File: src/rtl/execute_pkg.sv
// -----------------------------------------------------------------------------
// execute_pkg
// Shared types for the execute stage and its iterative multiply/divide unit.
//   alu_ctrl_e : single-cycle ALU operation after decode
//   md_op_e    : M-extension operation, encoded exactly as funct3
//   fwd_sel_e  : operand forwarding source select
//   md_state_e : multiply/divide sequencer state
// -----------------------------------------------------------------------------
package execute_pkg;

    localparam int DEFAULT_XLEN = 32;

    typedef enum logic [3:0] {
        ALU_ADD,
        ALU_SUB,
        ALU_SLL,
        ALU_SLT,
        ALU_SLTU,
        ALU_XOR,
        ALU_SRL,
        ALU_SRA,
        ALU_OR,
        ALU_AND
    } alu_ctrl_e;

    typedef enum logic [2:0] {
        MD_MUL    = 3'b000,
        MD_MULH   = 3'b001,
        MD_MULHSU = 3'b010,
        MD_MULHU  = 3'b011,
        MD_DIV    = 3'b100,
        MD_DIVU   = 3'b101,
        MD_REM    = 3'b110,
        MD_REMU   = 3'b111
    } md_op_e;

    typedef enum logic [1:0] {
        FWD_REG     = 2'b00,
        FWD_MEM     = 2'b01,
        FWD_WB      = 2'b10,
        FWD_REG_ALT = 2'b11
    } fwd_sel_e;

    typedef enum logic [1:0] {
        MD_IDLE,
        MD_BUSY,
        MD_DONE
    } md_state_e;

endpackage

File: src/rtl/muldiv_iter.sv
// -----------------------------------------------------------------------------
// muldiv_iter
// Iterative RV32M/RV64M unit: shift-add multiply and restoring divide share one
// 2*XLEN accumulator and run one step per clock on operand magnitudes; the sign
// is fixed up when the result is presented.
//   clk_i, rst_ni : clock, async active-low reset
//   start         : launch an op (only honoured in IDLE)
//   op, a, b      : operation and operands, latched on launch
//   flush         : abandon any op, back to IDLE
//   hold          : keep the finished result presented (downstream stalled)
//   busy, done    : sequencer in BUSY / DONE
//   result        : finished result, valid while done
// -----------------------------------------------------------------------------
module muldiv_iter
    import execute_pkg::*;
#(
    parameter int XLEN = DEFAULT_XLEN
) (
    input  logic            clk_i,
    input  logic            rst_ni,
    input  logic            start,
    input  md_op_e          op,
    input  logic [XLEN-1:0] a,
    input  logic [XLEN-1:0] b,
    input  logic            flush,
    input  logic            hold,
    output logic            busy,
    output logic            done,
    output logic [XLEN-1:0] result
);

    localparam int CW = $clog2(XLEN);
    localparam logic [XLEN-1:0] MIN_VAL = {1'b1, {(XLEN-1){1'b0}}};

    md_state_e         state_q, state_d;
    logic [CW-1:0]     cnt_q;
    logic [2*XLEN-1:0] acc_q, acc_step, prod;
    logic [XLEN-1:0]   opnd_q, quo, rem;
    md_op_e            op_q;
    logic              neg_lo_q, neg_hi_q, special_q;

    logic              is_div, sgn_a, sgn_b, neg_a, neg_b, div_zero, div_ovf;
    logic [XLEN-1:0]   mag_a, mag_b, special_res;
    logic [XLEN:0]     mul_sum, div_shift, div_diff;

    // Launch-time operand preparation: magnitudes, and the two divide cases
    // whose answer is fixed so the sequencer can skip straight to DONE.
    always_comb begin
        is_div      = op[2];
        sgn_a       = (op == MD_MULH) || (op == MD_MULHSU) || (op == MD_DIV) || (op == MD_REM);
        sgn_b       = (op == MD_MULH) || (op == MD_DIV) || (op == MD_REM);
        neg_a       = sgn_a && a[XLEN-1];
        neg_b       = sgn_b && b[XLEN-1];
        mag_a       = neg_a ? -a : a;
        mag_b       = neg_b ? -b : b;
        div_zero    = is_div && (b == '0);
        div_ovf     = is_div && sgn_b && (a == MIN_VAL) && (b == '1);
        special_res = '0;
        if (div_zero) begin
            special_res = op[1] ? a : '1;
        end else begin
            special_res = op[1] ? '0 : a;
        end
    end

    // One iteration: multiply adds the multiplicand when the low multiplier
    // bit is set then shifts right; divide shifts the remainder/quotient pair
    // left and keeps the trial subtraction only when it does not go negative.
    always_comb begin
        mul_sum   = {1'b0, acc_q[2*XLEN-1:XLEN]} + (acc_q[0] ? {1'b0, opnd_q} : '0);
        div_shift = {acc_q[2*XLEN-1:XLEN], acc_q[XLEN-1]};
        div_diff  = div_shift - {1'b0, opnd_q};
        acc_step  = {mul_sum, acc_q[XLEN-1:1]};
        if (op_q[2]) begin
            if (div_diff[XLEN]) begin
                acc_step = {div_shift[XLEN-1:0], acc_q[XLEN-2:0], 1'b0};
            end else begin
                acc_step = {div_diff[XLEN-1:0], acc_q[XLEN-2:0], 1'b1};
            end
        end
    end

    // Sequencer next state; flush beats everything else.
    always_comb begin
        state_d = state_q;
        if (flush) begin
            state_d = MD_IDLE;
        end else begin
            case (state_q)
                MD_IDLE: if (start) state_d = (div_zero || div_ovf) ? MD_DONE : MD_BUSY;
                MD_BUSY: if (cnt_q == '0) state_d = MD_DONE;
                MD_DONE: if (!hold) state_d = MD_IDLE;
                default: state_d = MD_IDLE;
            endcase
        end
    end

    // Sequencer state register.
    always_ff @(posedge clk_i or negedge rst_ni) begin
        if (!rst_ni) begin
            state_q <= MD_IDLE;
        end else begin
            state_q <= state_d;
        end
    end

    // Operand latches, iteration counter and accumulator. Special-case divides
    // park their fixed answer in the low half of the accumulator.
    always_ff @(posedge clk_i or negedge rst_ni) begin
        if (!rst_ni) begin
            cnt_q     <= '0;
            acc_q     <= '0;
            opnd_q    <= '0;
            op_q      <= MD_MUL;
            neg_lo_q  <= 1'b0;
            neg_hi_q  <= 1'b0;
            special_q <= 1'b0;
        end else if (!flush && state_q == MD_IDLE && start) begin
            cnt_q     <= CW'(XLEN-1);
            op_q      <= op;
            neg_lo_q  <= neg_a ^ neg_b;
            neg_hi_q  <= neg_a;
            special_q <= div_zero || div_ovf;
            opnd_q    <= is_div ? mag_b : mag_a;
            if (div_zero || div_ovf) begin
                acc_q <= {{XLEN{1'b0}}, special_res};
            end else begin
                acc_q <= {{XLEN{1'b0}}, is_div ? mag_a : mag_b};
            end
        end else if (!flush && state_q == MD_BUSY) begin
            cnt_q <= cnt_q - CW'(1);
            acc_q <= acc_step;
        end
    end

    // Sign correction and half selection of the finished accumulator.
    always_comb begin
        prod   = neg_lo_q ? -acc_q : acc_q;
        quo    = neg_lo_q ? -acc_q[XLEN-1:0] : acc_q[XLEN-1:0];
        rem    = neg_hi_q ? -acc_q[2*XLEN-1:XLEN] : acc_q[2*XLEN-1:XLEN];
        result = prod[XLEN-1:0];
        if (special_q) begin
            result = acc_q[XLEN-1:0];
        end else begin
            case (op_q)
                MD_MUL:                         result = prod[XLEN-1:0];
                MD_MULH, MD_MULHSU, MD_MULHU:   result = prod[2*XLEN-1:XLEN];
                MD_DIV, MD_DIVU:                result = quo;
                default:                        result = rem;
            endcase
        end
    end

    assign busy = (state_q == MD_BUSY);
    assign done = (state_q == MD_DONE);

endmodule

File: src/rtl/execute_stage_md.sv
// -----------------------------------------------------------------------------
// execute_stage_md
// Execute stage with operand forwarding, single-cycle ALU, iterative M unit and
// the EX/MEM pipeline register.
//   clk_i, reset_ni        : clock, async active-low reset (sync release inside)
//   valid_i / ready_o      : ID/EX handshake; ready_o low holds upstream
//   stall_i, flush_i       : MEM back-pressure, kill of the EX instruction
//   *_i control, alu_op_i, funct3_i, funct7_b5_i, funct7_b0_i : decode inputs
//   pc_i, rs1/rs2_data_i, imm_i, rd_i, fwd_a/b_i, wb_data_i   : operands
//   *_mem_o                : EX/MEM register contents
// -----------------------------------------------------------------------------
module execute_stage_md
    import execute_pkg::*;
#(
    parameter int XLEN       = DEFAULT_XLEN,
    parameter int REG_ADDR_W = 5
) (
    input  logic                  clk_i,
    input  logic                  reset_ni,
    input  logic                  valid_i,
    output logic                  ready_o,
    input  logic                  stall_i,
    input  logic                  flush_i,
    input  logic                  mem_to_reg_i,
    input  logic                  mem_write_i,
    input  logic                  mem_read_i,
    input  logic                  reg_write_i,
    input  logic                  branch_i,
    input  logic                  alu_src_i,
    input  logic [1:0]            alu_op_i,
    input  logic [2:0]            funct3_i,
    input  logic                  funct7_b5_i,
    input  logic                  funct7_b0_i,
    input  logic [XLEN-1:0]       pc_i,
    input  logic [XLEN-1:0]       rs1_data_i,
    input  logic [XLEN-1:0]       rs2_data_i,
    input  logic [XLEN-1:0]       imm_i,
    input  logic [REG_ADDR_W-1:0] rd_i,
    input  logic [1:0]            fwd_a_i,
    input  logic [1:0]            fwd_b_i,
    input  logic [XLEN-1:0]       wb_data_i,
    output logic                  valid_mem_o,
    output logic [XLEN-1:0]       alu_result_mem_o,
    output logic [XLEN-1:0]       pc_target_mem_o,
    output logic [XLEN-1:0]       store_data_mem_o,
    output logic                  zero_mem_o,
    output logic [REG_ADDR_W-1:0] rd_mem_o,
    output logic                  mem_to_reg_mem_o,
    output logic                  mem_write_mem_o,
    output logic                  mem_read_mem_o,
    output logic                  reg_write_mem_o,
    output logic                  branch_mem_o
);

    localparam int SHW = $clog2(XLEN);

    logic [1:0]      rst_sync_q;
    logic            rst_n;
    logic [XLEN-1:0] fwd_a, fwd_b, op_a, op_b, alu_out, md_result, ex_result;
    logic [SHW-1:0]  shamt;
    alu_ctrl_e       alu_ctrl;
    logic            is_m, md_busy, md_done;

    // Reset asserts immediately but releases on a clock edge so every flop
    // leaves reset in the same cycle.
    always_ff @(posedge clk_i or negedge reset_ni) begin
        if (!reset_ni) begin
            rst_sync_q <= 2'b00;
        end else begin
            rst_sync_q <= {rst_sync_q[0], 1'b1};
        end
    end

    assign rst_n = rst_sync_q[1];

    // Forwarding muxes; operand B swaps in the immediate for I-type and loads.
    always_comb begin
        case (fwd_sel_e'(fwd_a_i))
            FWD_MEM: fwd_a = alu_result_mem_o;
            FWD_WB:  fwd_a = wb_data_i;
            default: fwd_a = rs1_data_i;
        endcase
        case (fwd_sel_e'(fwd_b_i))
            FWD_MEM: fwd_b = alu_result_mem_o;
            FWD_WB:  fwd_b = wb_data_i;
            default: fwd_b = rs2_data_i;
        endcase
        op_a = fwd_a;
        op_b = alu_src_i ? imm_i : fwd_b;
    end

    // ALU decode. Only R-type uses funct7 bit 5 to pick SUB; both R and I
    // forms use it to pick the arithmetic right shift.
    always_comb begin
        alu_ctrl = ALU_ADD;
        case (alu_op_i)
            2'b00: alu_ctrl = ALU_ADD;
            2'b01: alu_ctrl = ALU_SUB;
            default: begin
                case (funct3_i)
                    3'b000:  alu_ctrl = (alu_op_i == 2'b10 && funct7_b5_i) ? ALU_SUB : ALU_ADD;
                    3'b001:  alu_ctrl = ALU_SLL;
                    3'b010:  alu_ctrl = ALU_SLT;
                    3'b011:  alu_ctrl = ALU_SLTU;
                    3'b100:  alu_ctrl = ALU_XOR;
                    3'b101:  alu_ctrl = funct7_b5_i ? ALU_SRA : ALU_SRL;
                    3'b110:  alu_ctrl = ALU_OR;
                    default: alu_ctrl = ALU_AND;
                endcase
            end
        endcase
    end

    assign shamt = op_b[SHW-1:0];

    // Single-cycle ALU.
    always_comb begin
        case (alu_ctrl)
            ALU_SUB:  alu_out = op_a - op_b;
            ALU_SLL:  alu_out = op_a << shamt;
            ALU_SLT:  alu_out = {{(XLEN-1){1'b0}}, ($signed(op_a) < $signed(op_b))};
            ALU_SLTU: alu_out = {{(XLEN-1){1'b0}}, (op_a < op_b)};
            ALU_XOR:  alu_out = op_a ^ op_b;
            ALU_SRL:  alu_out = op_a >> shamt;
            ALU_SRA:  alu_out = $unsigned($signed(op_a) >>> shamt);
            ALU_OR:   alu_out = op_a | op_b;
            ALU_AND:  alu_out = op_a & op_b;
            default:  alu_out = op_a + op_b;
        endcase
    end

    assign is_m = (alu_op_i == 2'b10) && funct7_b0_i;

    muldiv_iter #(
        .XLEN(XLEN)
    ) u_muldiv (
        .clk_i  (clk_i),
        .rst_ni (rst_n),
        .start  (valid_i && is_m && !md_busy && !md_done),
        .op     (md_op_e'(funct3_i)),
        .a      (op_a),
        .b      (op_b),
        .flush  (flush_i),
        .hold   (stall_i),
        .busy   (md_busy),
        .done   (md_done),
        .result (md_result)
    );

    assign ex_result = is_m ? md_result : alu_out;

    // An M op holds upstream until its result is sitting in DONE.
    assign ready_o = !stall_i && !(valid_i && is_m && !md_done);

    // EX/MEM register. Bubbles and flushed slots clear valid and every
    // side-effecting control; their data fields simply keep the old values.
    always_ff @(posedge clk_i or negedge rst_n) begin
        if (!rst_n) begin
            valid_mem_o      <= 1'b0;
            alu_result_mem_o <= '0;
            pc_target_mem_o  <= '0;
            store_data_mem_o <= '0;
            zero_mem_o       <= 1'b0;
            rd_mem_o         <= '0;
            mem_to_reg_mem_o <= 1'b0;
            mem_write_mem_o  <= 1'b0;
            mem_read_mem_o   <= 1'b0;
            reg_write_mem_o  <= 1'b0;
            branch_mem_o     <= 1'b0;
        end else if (flush_i || (!stall_i && !ready_o)) begin
            valid_mem_o      <= 1'b0;
            mem_to_reg_mem_o <= 1'b0;
            mem_write_mem_o  <= 1'b0;
            mem_read_mem_o   <= 1'b0;
            reg_write_mem_o  <= 1'b0;
            branch_mem_o     <= 1'b0;
        end else if (!stall_i) begin
            valid_mem_o      <= valid_i;
            alu_result_mem_o <= ex_result;
            pc_target_mem_o  <= pc_i + imm_i;
            store_data_mem_o <= fwd_b;
            zero_mem_o       <= (ex_result == '0);
            rd_mem_o         <= rd_i;
            mem_to_reg_mem_o <= valid_i && mem_to_reg_i;
            mem_write_mem_o  <= valid_i && mem_write_i;
            mem_read_mem_o   <= valid_i && mem_read_i;
            reg_write_mem_o  <= valid_i && reg_write_i;
            branch_mem_o     <= valid_i && branch_i;
        end
    end

endmodule

File: config.mk
export PLATFORM = ihp-sg13g2
export DESIGN_NAME = execute_stage_md
export DESIGN_NICKNAME = d
export VERILOG_FILES = /design/src/rtl/execute_pkg.sv /design/src/rtl/muldiv_iter.sv /design/src/rtl/execute_stage_md.sv
export SDC_FILE = /design/constraint.sdc
export NUM_CORES = 2
export LEC_CHECK = 0
export ABC_AREA = 1
export BUFFER_PORTS_ARGS = -buffer_cell sg13g2_buf_2
export CAP_MARGIN = 10
export CORE_MARGIN = 20
export CORE_UTILIZATION = 40
export CTS_BUF_LIST = sg13g2_buf_8
export DETAILED_ROUTE_END_ITERATION = 8
export SLEW_MARGIN = 20
export SYNTH_ARGS = -nofsm -noshare
export SYNTH_HDL_FRONTEND = slang
export SYNTH_SLANG_ARGS = --single-unit
export TNS_END_PERCENT = 30
File: constraint.sdc
create_clock -name clk_i -period 4.4 [get_ports clk_i]
set_input_delay 0.66 -clock clk_i [delete_from_list [all_inputs] [get_ports clk_i]]
set_output_delay 0.66 -clock clk_i [all_outputs]
set_load 0.01 [all_outputs]
File: ihp-sg13g2_excerpts/config.mk
# Some lines of ihp-sg13g2/config.mk
# A value set with ?= is a default, which the design's own settings replace.
export DONT_USE_CELLS += \
sg13g2_lgcp_1 \
sg13g2_sighold \
sg13g2_slgcp_1 \
sg13g2_dfrbp_2
export CORE_MARGIN ?= 17.5
export PLACE_DENSITY ?= 0.65
export MIN_ROUTING_LAYER    ?= Metal2
export MAX_ROUTING_LAYER    ?= Metal5
File: ihp-sg13g2_excerpts/tech.lef
# Some lines of ihp-sg13g2/lef/sg13g2_tech.lef
LAYER Metal2
  TYPE ROUTING ;
  DIRECTION VERTICAL ;
  PITCH 0.48 ;
  WIDTH 0.20 ;
END Metal2
LAYER Metal3
  TYPE ROUTING ;
  DIRECTION HORIZONTAL ;
  PITCH 0.42 ;
  WIDTH 0.20 ;
END Metal3
LAYER Metal4
  TYPE ROUTING ;
  DIRECTION VERTICAL ;
  PITCH 0.48 ;
  WIDTH 0.20 ;
END Metal4
LAYER Metal5
  TYPE ROUTING ;
  DIRECTION HORIZONTAL ;
  PITCH 0.42 ;
  WIDTH 0.20 ;
END Metal5
# Some lines of ihp-sg13g2/lef/sg13g2_stdcell.lef
SITE CoreSite
  CLASS CORE ;
  SIZE 0.48 BY 3.78 ;
END CoreSite
File: ihp-sg13g2_excerpts/setRC.tcl
# Some lines of ihp-sg13g2/setRC.tcl
# kohm/um and pF/um, for estimates until the routed wires are extracted.
set_layer_rc -layer Metal2 -resistance 2.53519E-03 -capacitance 1.69121E-04
set_layer_rc -layer Metal3 -resistance 1.54329E-03 -capacitance 1.82832E-04
set_layer_rc -layer Metal4 -resistance 6.31424E-04 -capacitance 1.66454E-04
set_layer_rc -layer Metal5 -resistance 6.84051E-04 -capacitance 8.57431E-05
set_wire_rc -signal -resistance 2.07259E-03 -capacitance 1.73072E-04
set_wire_rc -clock -resistance 2.48603E-03 -capacitance 1.44812E-04
File: ihp-sg13g2_excerpts/cells.lib
/* Excerpt of the cell library that the flow read, with its values unchanged. It holds, for a
   selection of cell families, the type with the most instances after synthesis. It also covers part
   of the worst setup path after layout. Some of that path's arcs have their delay table, with only
   the index points near the path's slews and loads. Where several tables fit an arc's edges, the
   slowest sets its delay; tables that set no delay on this path are left out. The other tables are
   samples, cut to their first index points. Everything else is left out. */
/* ihp-sg13g2/lib/sg13g2_stdcell_typ_1p20V_25C.lib */
library (sg13g2_stdcell_typ_1p20V_25C) {
  delay_model : table_lookup;
  capacitive_load_unit (1,pf);
  leakage_power_unit : "1pW";
  time_unit : "1ns";
  voltage_unit : "1V";
  nom_temperature : 25;
  nom_voltage : 1.2;
  operating_conditions (sg13g2_stdcell_typ_1p20V_25C) {
    process : 1;
    temperature : 25;
    voltage : 1.2;
  }
  power_lut_template (POWER_7x7ds1) {
    variable_1 : input_transition_time;
    variable_2 : total_output_net_capacitance;
  }
  lu_table_template (TIMING_DELAY_7x7ds1) {
    variable_1 : input_net_transition;
    variable_2 : total_output_net_capacitance;
  }
  cell (sg13g2_a21oi_1) {
    area : 9.072;
    cell_leakage_power : 114.477;
    pin (Y) {
      direction : "output";
      function : "!((A1*A2)+B1)";
    }
    pin (A1) {
      direction : "input";
      capacitance : 0.00301392;
      rise_capacitance : 0.00298592;
      fall_capacitance : 0.00304192;
    }
    pin (A2) {
      direction : "input";
      capacitance : 0.00304949;
      rise_capacitance : 0.00309582;
      fall_capacitance : 0.00300316;
    }
    pin (B1) {
      direction : "input";
      capacitance : 0.00287829;
      rise_capacitance : 0.0029488;
      fall_capacitance : 0.00280779;
    }
  }
  cell (sg13g2_buf_1) {
    area : 7.2576;
    pin (X) {
      direction : "output";
      function : "A";
      timing () {
        related_pin : "A";
        timing_sense : positive_unate;
        timing_type : combinational;
        cell_fall (TIMING_DELAY_7x7ds1) {
          index_1 ("0.0966, 0.174");
          index_2 ("0.001, 0.0234");
          values ( \
            "0.0854813, 0.142136", \
            "0.105421, 0.163464" \
          );
        }
      }
    }
    pin (A) {
      direction : "input";
      capacitance : 0.00226339;
      rise_capacitance : 0.00229273;
      fall_capacitance : 0.00223405;
    }
  }
  cell (sg13g2_buf_8) {
    area : 23.5872;
    pin (X) {
      direction : "output";
      function : "A";
      timing () {
        related_pin : "A";
        timing_sense : positive_unate;
        timing_type : combinational;
        cell_rise (TIMING_DELAY_7x7ds1) {
          index_1 ("0.0186, 0.0966");
          index_2 ("0.001, 0.1872");
          values ( \
            "0.0558704, 0.128711", \
            "0.0936785, 0.167695" \
          );
        }
      }
    }
    pin (A) {
      direction : "input";
      capacitance : 0.00856578;
      rise_capacitance : 0.00870885;
      fall_capacitance : 0.00842272;
    }
  }
  cell (sg13g2_inv_2) {
    area : 7.2576;
    pin (Y) {
      direction : "output";
      function : "!(A)";
      timing () {
        related_pin : "A";
        timing_sense : negative_unate;
        timing_type : combinational;
        cell_fall (TIMING_DELAY_7x7ds1) {
          index_1 ("0.0966, 0.174, 0.3294");
          index_2 ("0.001, 0.0468");
          values ( \
            "0.0342181, 0.117249", \
            "0.0429622, 0.15119", \
            "0.0539328, 0.201876" \
          );
        }
      }
    }
    pin (A) {
      direction : "input";
      capacitance : 0.00567488;
      rise_capacitance : 0.0057764;
      fall_capacitance : 0.00557335;
    }
  }
  cell (sg13g2_nand2_1) {
    area : 7.2576;
    cell_leakage_power : 81.2456;
    pin (Y) {
      direction : "output";
      function : "!(A*B)";
      internal_power () {
        related_pin : "B";
        rise_power (POWER_7x7ds1) {
          index_1 ("0.0186, 0.0966");
          index_2 ("0.001, 0.0234, 0.039");
          values ( \
            "0.00191815, 0.00206323, 0.00203896", \
            "0.00176814, 0.00192937, 0.00193448" \
          );
        }
      }
    }
    pin (A) {
      direction : "input";
      capacitance : 0.00288593;
      rise_capacitance : 0.00292764;
      fall_capacitance : 0.00284422;
    }
    pin (B) {
      direction : "input";
      capacitance : 0.00297812;
      rise_capacitance : 0.00309603;
      fall_capacitance : 0.0028602;
    }
  }
  cell (sg13g2_nand3_1) {
    area : 9.072;
    pin (Y) {
      direction : "output";
      function : "!(A*B*C)";
      timing () {
        related_pin : "C";
        timing_sense : negative_unate;
        timing_type : combinational;
        cell_fall (TIMING_DELAY_7x7ds1) {
          index_1 ("0.0186, 0.0966, 0.174");
          index_2 ("0.001, 0.0234, 0.039");
          values ( \
            "0.0571511, 0.192513, 0.285443", \
            "0.0828929, 0.223763, 0.317191", \
            "0.099889, 0.250183, 0.344842" \
          );
        }
      }
    }
    pin (A) {
      direction : "input";
      capacitance : 0.00287977;
      rise_capacitance : 0.00291574;
      fall_capacitance : 0.0028438;
    }
    pin (B) {
      direction : "input";
      capacitance : 0.00300949;
      rise_capacitance : 0.00311491;
      fall_capacitance : 0.00290407;
    }
    pin (C) {
      direction : "input";
      capacitance : 0.00297917;
      rise_capacitance : 0.00310025;
      fall_capacitance : 0.00285809;
    }
  }
  cell (sg13g2_nor2_1) {
    area : 7.2576;
    cell_leakage_power : 82.9235;
    pin (Y) {
      direction : "output";
      function : "!(A+B)";
    }
    pin (A) {
      direction : "input";
      capacitance : 0.00304068;
      rise_capacitance : 0.00301218;
      fall_capacitance : 0.00306918;
    }
    pin (B) {
      direction : "input";
      capacitance : 0.00291906;
      rise_capacitance : 0.00299277;
      fall_capacitance : 0.00284534;
    }
  }
  cell (sg13g2_nor2_2) {
    area : 10.8864;
    pin (Y) {
      direction : "output";
      function : "!(A+B)";
      timing () {
        related_pin : "B";
        timing_sense : negative_unate;
        timing_type : combinational;
        cell_rise (TIMING_DELAY_7x7ds1) {
          index_1 ("0.0186, 0.0966, 0.174");
          index_2 ("0.001, 0.0234");
          values ( \
            "0.0310609, 0.0993172", \
            "0.0515849, 0.133242", \
            "0.062146, 0.161613" \
          );
        }
      }
    }
    pin (A) {
      direction : "input";
      capacitance : 0.00580332;
      rise_capacitance : 0.0057576;
      fall_capacitance : 0.00584904;
    }
    pin (B) {
      direction : "input";
      capacitance : 0.00560432;
      rise_capacitance : 0.00575112;
      fall_capacitance : 0.00545751;
    }
  }
  cell (sg13g2_o21ai_1) {
    area : 9.072;
    cell_leakage_power : 126.64;
    pin (Y) {
      direction : "output";
      function : "!((A1+A2)*B1)";
      timing () {
        related_pin : "B1";
        timing_sense : negative_unate;
        timing_type : combinational;
        when : "(!A1 * A2)";
        cell_rise (TIMING_DELAY_7x7ds1) {
          index_1 ("0.0186, 0.0966");
          index_2 ("0.001, 0.0234");
          values ( \
            "0.0262113, 0.103863", \
            "0.049992, 0.147256" \
          );
        }
      }
      internal_power () {
        related_pin : "B1";
        rise_power (POWER_7x7ds1) {
          index_1 ("0.0186, 0.0966, 0.174");
          index_2 ("0.001, 0.0234");
          values ( \
            "0.00172614, 0.00224959", \
            "0.00156982, 0.00200902", \
            "0.00172095, 0.00186158" \
          );
        }
      }
    }
    pin (A1) {
      direction : "input";
      capacitance : 0.00337155;
      rise_capacitance : 0.00346418;
      fall_capacitance : 0.00327892;
    }
    pin (A2) {
      direction : "input";
      capacitance : 0.0033406;
      rise_capacitance : 0.00352754;
      fall_capacitance : 0.00315366;
    }
    pin (B1) {
      direction : "input";
      capacitance : 0.00320963;
      rise_capacitance : 0.00329962;
      fall_capacitance : 0.00311964;
    }
  }
  cell (sg13g2_xnor2_1) {
    area : 14.5152;
    pin (Y) {
      direction : "output";
      function : "!(A^B)";
      timing () {
        related_pin : "A";
        timing_sense : positive_unate;
        timing_type : combinational;
        when : "B";
        cell_fall (TIMING_DELAY_7x7ds1) {
          index_1 ("0.0186, 0.0966");
          index_2 ("0.0234, 0.039, 0.0648");
          values ( \
            "0.16795, 0.232227, 0.338121", \
            "0.203694, 0.26812, 0.374088" \
          );
        }
      }
    }
    pin (A) {
      direction : "input";
      capacitance : 0.00562179;
      rise_capacitance : 0.00565498;
      fall_capacitance : 0.0055886;
    }
    pin (B) {
      direction : "input";
      capacitance : 0.00508831;
      rise_capacitance : 0.00510961;
      fall_capacitance : 0.00506701;
    }
  }
}
### After elaboration in Yosys (flattened, before gate mapping)

Cells that the tools add are included.

* flip-flop bits (word level): 219

* multiplexer cells: 47
* bitwise operators: 6
* shift operators: 3
* $lt $le $gt $ge: 2
* eq/ne operators: 34
* reduce and logical (&&, ||, !) cells: 47
* add/sub/neg operators: 11

Operator list (number)
* two-way mux 32 bit: 14
* two-way mux 64 bit: 5
* case mux 32 bit (9 select lines): 1
* negation 32 bit: 4
* case mux 32 bit (2 select lines): 2
* case mux 32 bit (3 select lines): 1
* adder 32 bit: 2
* equality test 32 bit (second input constant): 2
* logical NOT 32 bit: 2
* less-than comparator 32 bit: 2
* negation 64 bit: 1
* adder 32 x 33 -> 33 bit: 1
* subtractor 33 x 32 -> 33 bit: 1
* AND 32 bit: 1
* bitwise OR 32 bit: 1
* left shift 32 x 5 -> 32 bit: 1
* right shift 32 x 5 -> 32 bit: 1
* >>> shifter 32 x 5 -> 32 bit: 1
* subtractor 32 bit: 1
* bitwise XOR 32 bit: 1
* case mux 4 bit (7 select lines): 1
* logical AND 1 bit: 22
* equality test 4 x 3 -> 1 bit (second input constant): 4
* equality test 3 bit (second input constant): 5
* other kinds (28): 73

### Logic depth before layout (Yosys ltp)

* depth in word-level cells: 11
* depth in mapped cells: 50
* depth with buffers taken out: 48

### By module

Synthesis repeated with hierarchy kept, for this count alone.

* cells, all modules: 4789
* area, all modules: 51781.8 µm²

By module, submodules not included
* execute_stage_md: cells each 2563, area an instance 27270.5 µm², times used 1
* muldiv_iter: cells each 2226, area an instance 24511.4 µm², times used 1

### Worst setup path before layout

Ideal clock, no wire load.

* kind: input port to flip-flop
* from: in fwd_b_i[1]
* to: reg u_muldiv.acc_q[28]
* arrival: 3.763 ns
* stages: 41
* buffers on the path: 5
* setup slack: 0.507 ns
* cell sequence: xnor2_1 -> buf_4 -> nand2_1 -> nand3_1 -> buf_4 -> nand2_2 -> buf_4 -> nand3_1 -> nor2_2 -> nand3_1 -> nand2b_2 -> nand2b_2 -> nor2_2 -> nand3_1 -> nand2b_2 -> nand2b_2 -> nor2_2 -> nand3_1 -> [5 not listed] -> nand2b_2 -> nor2_2 -> nand2_2 -> nor2_2 -> nand2_2 -> nor3_2 -> inv_2 -> nor2_2 -> nand2_2 -> inv_2 -> nand2_2 -> nand2_2 -> buf_8 -> buf_16 -> o21ai_1 -> o21ai_1 -> nand2_2 -> o21ai_1

* word-level cells in the longest chain between the ends: 8
* elaborated cells between the ends (all ways): 16
* those cells by class: add/sub: 1; eq/ne: 3; mux: 7; reduce/logical: 5

Ends and longest elaborated chain
* start, declared: RTL line execute_stage_md.sv:40 `input logic [1:0] fwd_b_i,`
* equality test 2 bit / equality test 2 x 1 -> 1 bit (equally long branches): RTL line execute_stage_md.sv:83 `case (fwd_sel_e'(fwd_b_i))`
* case mux 32 bit (2 select lines) (*): RTL line execute_stage_md.sv:83
* two-way mux 32 bit (*): RTL line execute_stage_md.sv:89 `op_b = alu_src_i ? imm_i : fwd_b;`
* negation 32 bit (tied with other cells): RTL line muldiv_iter.sv:55 `mag_b = neg_b ? -b : b;`
* two-way mux 32 bit (tied with other cells): RTL line muldiv_iter.sv:55
* two-way mux 32 bit (tied with other cells): RTL line muldiv_iter.sv:128 `acc_q <= {{XLEN{1'b0}}, is_div ? mag_a : mag_b};`
* two-way mux 32 bit (*): RTL line muldiv_iter.sv:125 `if (div_zero || div_ovf) begin`
* two-way mux 64 bit (*): RTL line muldiv_iter.sv:118 `end else if (!flush && state_q == MD_IDLE && start) begin`
* end signal, assigned: RTL line muldiv_iter.sv:126 `acc_q <= {{XLEN{1'b0}}, special_res};`
* end signal, assigned: RTL line muldiv_iter.sv:128
* end signal, assigned: RTL line muldiv_iter.sv:132 `acc_q <= acc_step;`
* end, declared: RTL line muldiv_iter.sv:37 `logic [2*XLEN-1:0] acc_q, acc_step, prod;`

Mark *: on every way between the ends. The rest lies on a longest branch, timed or not.
A chain may end at the register's enable or synchronous reset.

### Worst setup path after layout

* from: in fwd_b_i[1]
* to: reg u_muldiv.acc_q[9]

The elaborated chain is that of the path after synthesis.

### The excerpt's cells in the synthesized netlist

Cells by type
* nand2_1: number 1009, area 7322.9 µm²
* o21ai_1: number 526, area 4771.9 µm²
* nor2_1: number 508, area 3686.9 µm²
* a21oi_1: number 437, area 3964.5 µm²
* nand3_1: number 368, area 3338.5 µm²
* buf_1: number 222, area 1611.2 µm²
* xnor2_1: number 148, area 2148.2 µm²
* buf_8: number 41, area 967.1 µm²
* nor2_2: number 31, area 337.5 µm²
* inv_2: number 31, area 225.0 µm²
* other types (28): number 1547, area 24175.5 µm²
* total: number 4868, area 52549.1 µm²

### Worst setup path after layout, arc by arc

With extracted wires. A load is pins plus wire; the timer also models wire resistance, so a delay can differ from the table's value at that load.

* kind: input port to flip-flop
* arrival at the input port: 0.6600 ns

Arcs
* buf_16: arc A to X, edges fall to fall, wire delay to the input 0.0003 ns, slew at the input 0.0007 ns, output load 0.0131 pF, arc delay 0.0567 ns, output arrival 0.7171 ns
* xnor2_1: arc A to Y, edges fall to fall, wire delay to the input 0.0001 ns, slew at the input 0.0179 ns, output load 0.0237 pF, arc delay 0.1685 ns, output arrival 0.8857 ns
* buf_1: arc A to X, edges fall to fall, wire delay to the input 0.0003 ns, slew at the input 0.1506 ns, output load 0.0072 pF, arc delay 0.1154 ns, output arrival 1.0014 ns
* nand2_2: arc A to Y, edges fall to rise, wire delay to the input 0.0001 ns, slew at the input 0.0354 ns, output load 0.0068 pF, arc delay 0.0336 ns, output arrival 1.0350 ns
* nand3_1: arc B to Y, edges rise to fall, wire delay to the input 0.0000 ns, slew at the input 0.0274 ns, output load 0.0108 pF, arc delay 0.1159 ns, output arrival 1.1509 ns
* nand2_2: arc A to Y, edges fall to rise, wire delay to the input 0.0001 ns, slew at the input 0.1120 ns, output load 0.0069 pF, arc delay 0.0530 ns, output arrival 1.2040 ns
* nand3_1: arc B to Y, edges rise to fall, wire delay to the input 0.0001 ns, slew at the input 0.0466 ns, output load 0.0154 pF, arc delay 0.1511 ns, output arrival 1.3552 ns
* nor2_2: arc A to Y, edges fall to rise, wire delay to the input 0.0004 ns, slew at the input 0.1474 ns, output load 0.0111 pF, arc delay 0.1075 ns, output arrival 1.4631 ns
* nand3_1: arc C to Y, edges rise to fall, wire delay to the input 0.0001 ns, slew at the input 0.0735 ns, output load 0.0225 pF, arc delay 0.2087 ns, output arrival 1.6719 ns
* buf_4: arc A to X, edges fall to fall, wire delay to the input 0.0007 ns, slew at the input 0.2032 ns, output load 0.0057 pF, arc delay 0.1346 ns, output arrival 1.8072 ns
* nand2b_2: arc A_N to Y, edges fall to fall, wire delay to the input 0.0000 ns, slew at the input 0.0279 ns, output load 0.0062 pF, arc delay 0.1005 ns, output arrival 1.9077 ns
* nand2b_2: arc A_N to Y, edges fall to fall, wire delay to the input 0.0000 ns, slew at the input 0.0374 ns, output load 0.0227 pF, arc delay 0.1426 ns, output arrival 2.0504 ns
* [17 not listed]
* inv_2: arc A to Y, edges rise to fall, wire delay to the input 0.0002 ns, slew at the input 0.1316 ns, output load 0.0067 pF, arc delay 0.0500 ns, output arrival 3.9431 ns
* nor2_2: arc B to Y, edges fall to rise, wire delay to the input 0.0001 ns, slew at the input 0.0340 ns, output load 0.0099 pF, arc delay 0.0632 ns, output arrival 4.0063 ns
* nand2_2: arc A to Y, edges rise to fall, wire delay to the input 0.0001 ns, slew at the input 0.0719 ns, output load 0.0090 pF, arc delay 0.0620 ns, output arrival 4.0684 ns
* inv_2: arc A to Y, edges fall to rise, wire delay to the input 0.0000 ns, slew at the input 0.0500 ns, output load 0.0062 pF, arc delay 0.0331 ns, output arrival 4.1016 ns
* nand2_2: arc A to Y, edges rise to fall, wire delay to the input 0.0000 ns, slew at the input 0.0255 ns, output load 0.0202 pF, arc delay 0.0724 ns, output arrival 4.1740 ns
* nand2_2: arc A to Y, edges fall to rise, wire delay to the input 0.0002 ns, slew at the input 0.0781 ns, output load 0.0258 pF, arc delay 0.0803 ns, output arrival 4.2544 ns
* buf_8: arc A to X, edges rise to rise, wire delay to the input 0.0003 ns, slew at the input 0.0847 ns, output load 0.0678 pF, arc delay 0.1131 ns, output arrival 4.3678 ns
* buf_8: arc A to X, edges rise to rise, wire delay to the input 0.0031 ns, slew at the input 0.0479 ns, output load 0.0170 pF, arc delay 0.0763 ns, output arrival 4.4472 ns
* o21ai_1: arc B1 to Y, edges rise to fall, wire delay to the input 0.0001 ns, slew at the input 0.0231 ns, output load 0.0060 pF, arc delay 0.0532 ns, output arrival 4.5005 ns
* o21ai_1: arc B1 to Y, edges fall to rise, wire delay to the input 0.0000 ns, slew at the input 0.0571 ns, output load 0.0115 pF, arc delay 0.0788 ns, output arrival 4.5793 ns
* nand2_2: arc A to Y, edges rise to fall, wire delay to the input 0.0002 ns, slew at the input 0.1447 ns, output load 0.0055 pF, arc delay 0.0694 ns, output arrival 4.6490 ns
* o21ai_1: arc B1 to Y, edges fall to rise, wire delay to the input 0.0001 ns, slew at the input 0.0496 ns, output load 0.0024 pF, arc delay 0.0408 ns, output arrival 4.6899 ns

* arrival: 4.6899 ns
* required time: 4.5925 ns
* setup slack: -0.0974 ns

==> impl_metrics.json <==
{
  "coreArea_um2": 130000,
  "pwr-share-clk": 0.118,
  "viasPerCell": 6.517,
  "first_iter_violations": 3160,
  "wl_per_cell_um": 31.69,
  "cts_tree": "built",
  "ys_ff_latch": 219,
  "synth-compound-area-share": 0.2086,
  "clockRootBuffer": "buf_8",
  "critPathKind": "primary input to register",
  "syn_nets": 5055,
  "fin_worst_skew_ns": 0.02813,
  "peakVddDrop_mv": 13.15,
  "syn_area_per_cell_um2": 10.80,
  "dpl_cell_area_um2": 57600,
  "drt_wl_total_um": 184900,
  "register_area_um2": 10730,
  "dieHeight_um": 402.5,
  "worst-path-buf-inv": 7,
  "num_rows": 95,
  "slowest_delay_ns": 0.21,
  "status": "finished, violations left",
  "clkSlewWorstSetupHoldPaths_ns": 0.04,
  "fill_cells": 8621,
  "grt_pass1_wl_um": 264800,
  "p_comb_frac": 0.538,
  "cp_top_family": "simple AND/OR/NAND/NOR gates",
  "max_freq_mhz": 222.4,
  "p_int_mw": 6.296,
  "drive_gt1_frac": 0.1155,
  "ant_nets": 0,
  "final.setup.worst_slack_ns": -0.09736,
  "drcViolationCount": 0,
  "cts_buffers": 38,
  "cap_violations": 0,
  "switching_share": 0.4391,
  "pwr-share-seq": 0.343,
  "drtPass1Iterations": 5,
  "grt_pass1_vias": 35177,
  "ys_warn_count": 1,
  "final_area_um2": 59470,
  "cp_max_fo": 8,
  "slew_viol_final": 0,
  "endpoint_kind": "register",
  "hp-class": "register to register",
  "area_growth_syn_to_layout_pct": 13.16,
  "yosys.area_share.simple": 0.3784,
  "ios": 296,
  "hold_slack_ns": 0.1942,
  "power_switching_mw": 4.932,
  "gp_congestion": 0.6252,
  "place_hpwl_um": 158700,
  "synth-xor-area-share": 0.04420,
  "leakage_nw": 4589,
  "min_period_ns": 4.497,
  "synthMuxAreaShare": 0.01588,
  "fin_tns_setup_ns": -1.931,
  "cts_hold_buf": 0,
  "critPathLaunchType": "primary input",
  "drv_fanout": 0,
  "diodes": 0,
  "critPathRequiredTime_ns": 4.59,
  "cts_buffer_depth": 3,
  "h-tree-depth": 3,
  "worstMarginPinSlew_ns": 0.5128,
  "pwr_density_cell_nw_per_um2": 188.9,
  "fin_crit_sh": 1.022,
  "ys_types": 38,
  "die_w_um": 402.5,
  "finalHoldViolCount": 0,
  "violations": "setup timing",
  "grt_util_all_layers": 0.1439,
  "final-setup-viol-count": 31,
  "synth_comb_area_leader": "simple AND/OR/NAND/NOR gates",
  "relSlewSlack": 0.7955,
  "fin_total_pwr_mw": 11.23,
  "vias": 38015,
  "netlist_area_um2": 52550,
  "cts.sinks": 219,
  "clock_latency_ns": 0.33,
  "crit_arrival_ns": 4.69,
  "syn_inst": 4868,
  "die_area_um2": 162000,
  "rsz0062_at_grt": "yes",
  "grt_antenna_before_repair": 1,
  "ys.flop_type": "dfrbpq_1",
  "yosysSeqAreaShare": 0.2042,
  "cp_slowest_cell": "nand3_1",
  "fin_nets": 6013,
  "grt_overflow": 0,
  "start_util": 0.4044,
  "grt_max_degree": 9,
  "portBuffers": 295,
  "multi_input_area_um2": 34110,
  "nWellTaps": 0,
  "dp_slack_ns": -0.2742
}
==> kinds of logic (layout without fill, tap and decap cells) <==
| logic type | count (synthesis) | after routing |
|---|---|---|
| xor gates and xnor gates | 160 | 160 |
| other | 1 | 1 |
| buffers and inverters | 860 | 1825 |
| and+or+nand+nor | 2440 | 2440 |
| DFF | 219 | 219 |
| AOI/OAI and AO/OA | 1142 | 1142 |
| muxes | 46 | 46 |
==> timing repair <==
action                     CTS  global route
hold endpoints to repair     0             0
setup endpoints to repair    0            77
setup buffers                0            62
resized for setup            0            76
==> path summary, 6_finish.rpt <==
| path | slack (ns) | start | depth (start not counted) | to |
|---|---|---|---|---|
| min in group asynchronous | 0.50 | reset_ni | 1 | rst_sync_q[0]$_DFF_PN0_ |
| max | -0.1 | fwd_b_i[1] | 41 | u_muldiv.acc_q[9]$_DFFE_PN0P_ |
| max reg2reg | 0.23 | alu_result_mem_o[0]$_DFFE_PN0P_ | 40 | u_muldiv.acc_q[9]$_DFFE_PN0P_ |
| max in group asynchronous | 2.53 | rst_sync_q[1]$_DFF_PN0_ | 4 | pc_target_mem_o[7]$_DFFE_PN0P_ |
| min reg2reg | 0.19 | rst_sync_q[0]$_DFF_PN0_ | 0 | rst_sync_q[1]$_DFF_PN0_ |
| min | 0.19 | rst_sync_q[0]$_DFF_PN0_ | 0 | rst_sync_q[1]$_DFF_PN0_ |
==> per-stage QoR <==
step             util  std cells
2_1_floorplan       -       4868
3_3_place_gp   0.4432       5726
3_5_place_dp   0.4432       5726
4_1_cts        0.4511       5773
5_1_grt        0.4576       5833
6_report       0.4576       5833
==> layout make-up <==
| class | count | area share |
|---|---|---|
| clock buffers | 42 | 0.01666 |
| clock inverters | 5 | 0.0006102 |
| inverters | 481 | 0.04634 |
| multi-input cells | 3788 | 0.5735 |
| flip-flops and latches | 219 | 0.1804 |
| tie cells | 1 | 0.0001220 |
| repair buffers | 1297 | 0.1823 |
==> per-layer routing <==
layer | up-vias | wire length [um] | GRT usage
Metal4 | 91 | 19350 | 0.01661
Metal3 | 2300 | 83750 | 0.2392
Metal5 | - | 1060 | 0.0008431
Metal1 | 17969 | - | -
Metal2 | 17655 | 80710 | 0.3285
==> sequential cells by signal, summed over array words and instances (netlist names), 2 cells and up <==
| signal | count |
|---|---|
| u_muldiv.acc_q | 64 |
| u_muldiv.state_q | 2 |
| rd_mem_o | 5 |
| store_data_mem_o | 32 |
| u_muldiv.opnd_q | 32 |
| u_muldiv.cnt_q | 5 |
| u_muldiv.op_q | 3 |
| pc_target_mem_o | 32 |
| rst_sync_q | 2 |
| alu_result_mem_o | 32 |
==> synthesized netlist by cell type (37+ instances only) <==
cell type,count,share of area
buf_16,37,0.032
nor2_1,508,0.070
nand2b_1,109,0.019
o21ai_1,526,0.091
mux2_1,46,0.016
inv_1,437,0.045
buf_2,62,0.011
a22oi_1,84,0.017
nand3_1,368,0.064
buf_8,41,0.018
nor3_1,82,0.014
xnor2_1,148,0.041
nor2b_1,108,0.019
nand2_2,79,0.016
buf_1,222,0.031
nand2_1,1009,0.14
a221oi_1,53,0.015
a21oi_1,437,0.075
dfrbpq_1,219,0.20
==> power by group through the flow <==
stage               clock (mW)  sequential, mW  combinational [mW]
finish                    1.33            3.86                6.05
global route              1.40            3.90                6.58
CTS                       1.32            3.85                5.79
detailed placement           0            3.87                5.77
global placement             0            3.86                5.71
floorplan                    0            3.69                4.47
==> cell usage in the layout, fill, tap and decap left out, types with 36 or more instances in the layout <==
cell | Yosys | final
nand2_1 | 1009 | 997
inv_1 | 437 | 437
nand2_2 | 79 | 91
xnor2_1 | 148 | 148
buf_1 | 222 | 874
a21oi_1 | 437 | 433
o21ai_1 | 526 | 526
buf_2 | 62 | 368
nor3_1 | 82 | 81
mux2_1 | 46 | 46
nor2_1 | 508 | 503
dfrbpq_1 | 219 | 218
a22oi_1 | 84 | 84
nor2_2 | 31 | 36
buf_8 | 41 | 65
nand2b_1 | 109 | 109
nand3_1 | 368 | 368
nor2b_1 | 108 | 107
a221oi_1 | 53 | 53
Power figures use the tool's default switching activity.
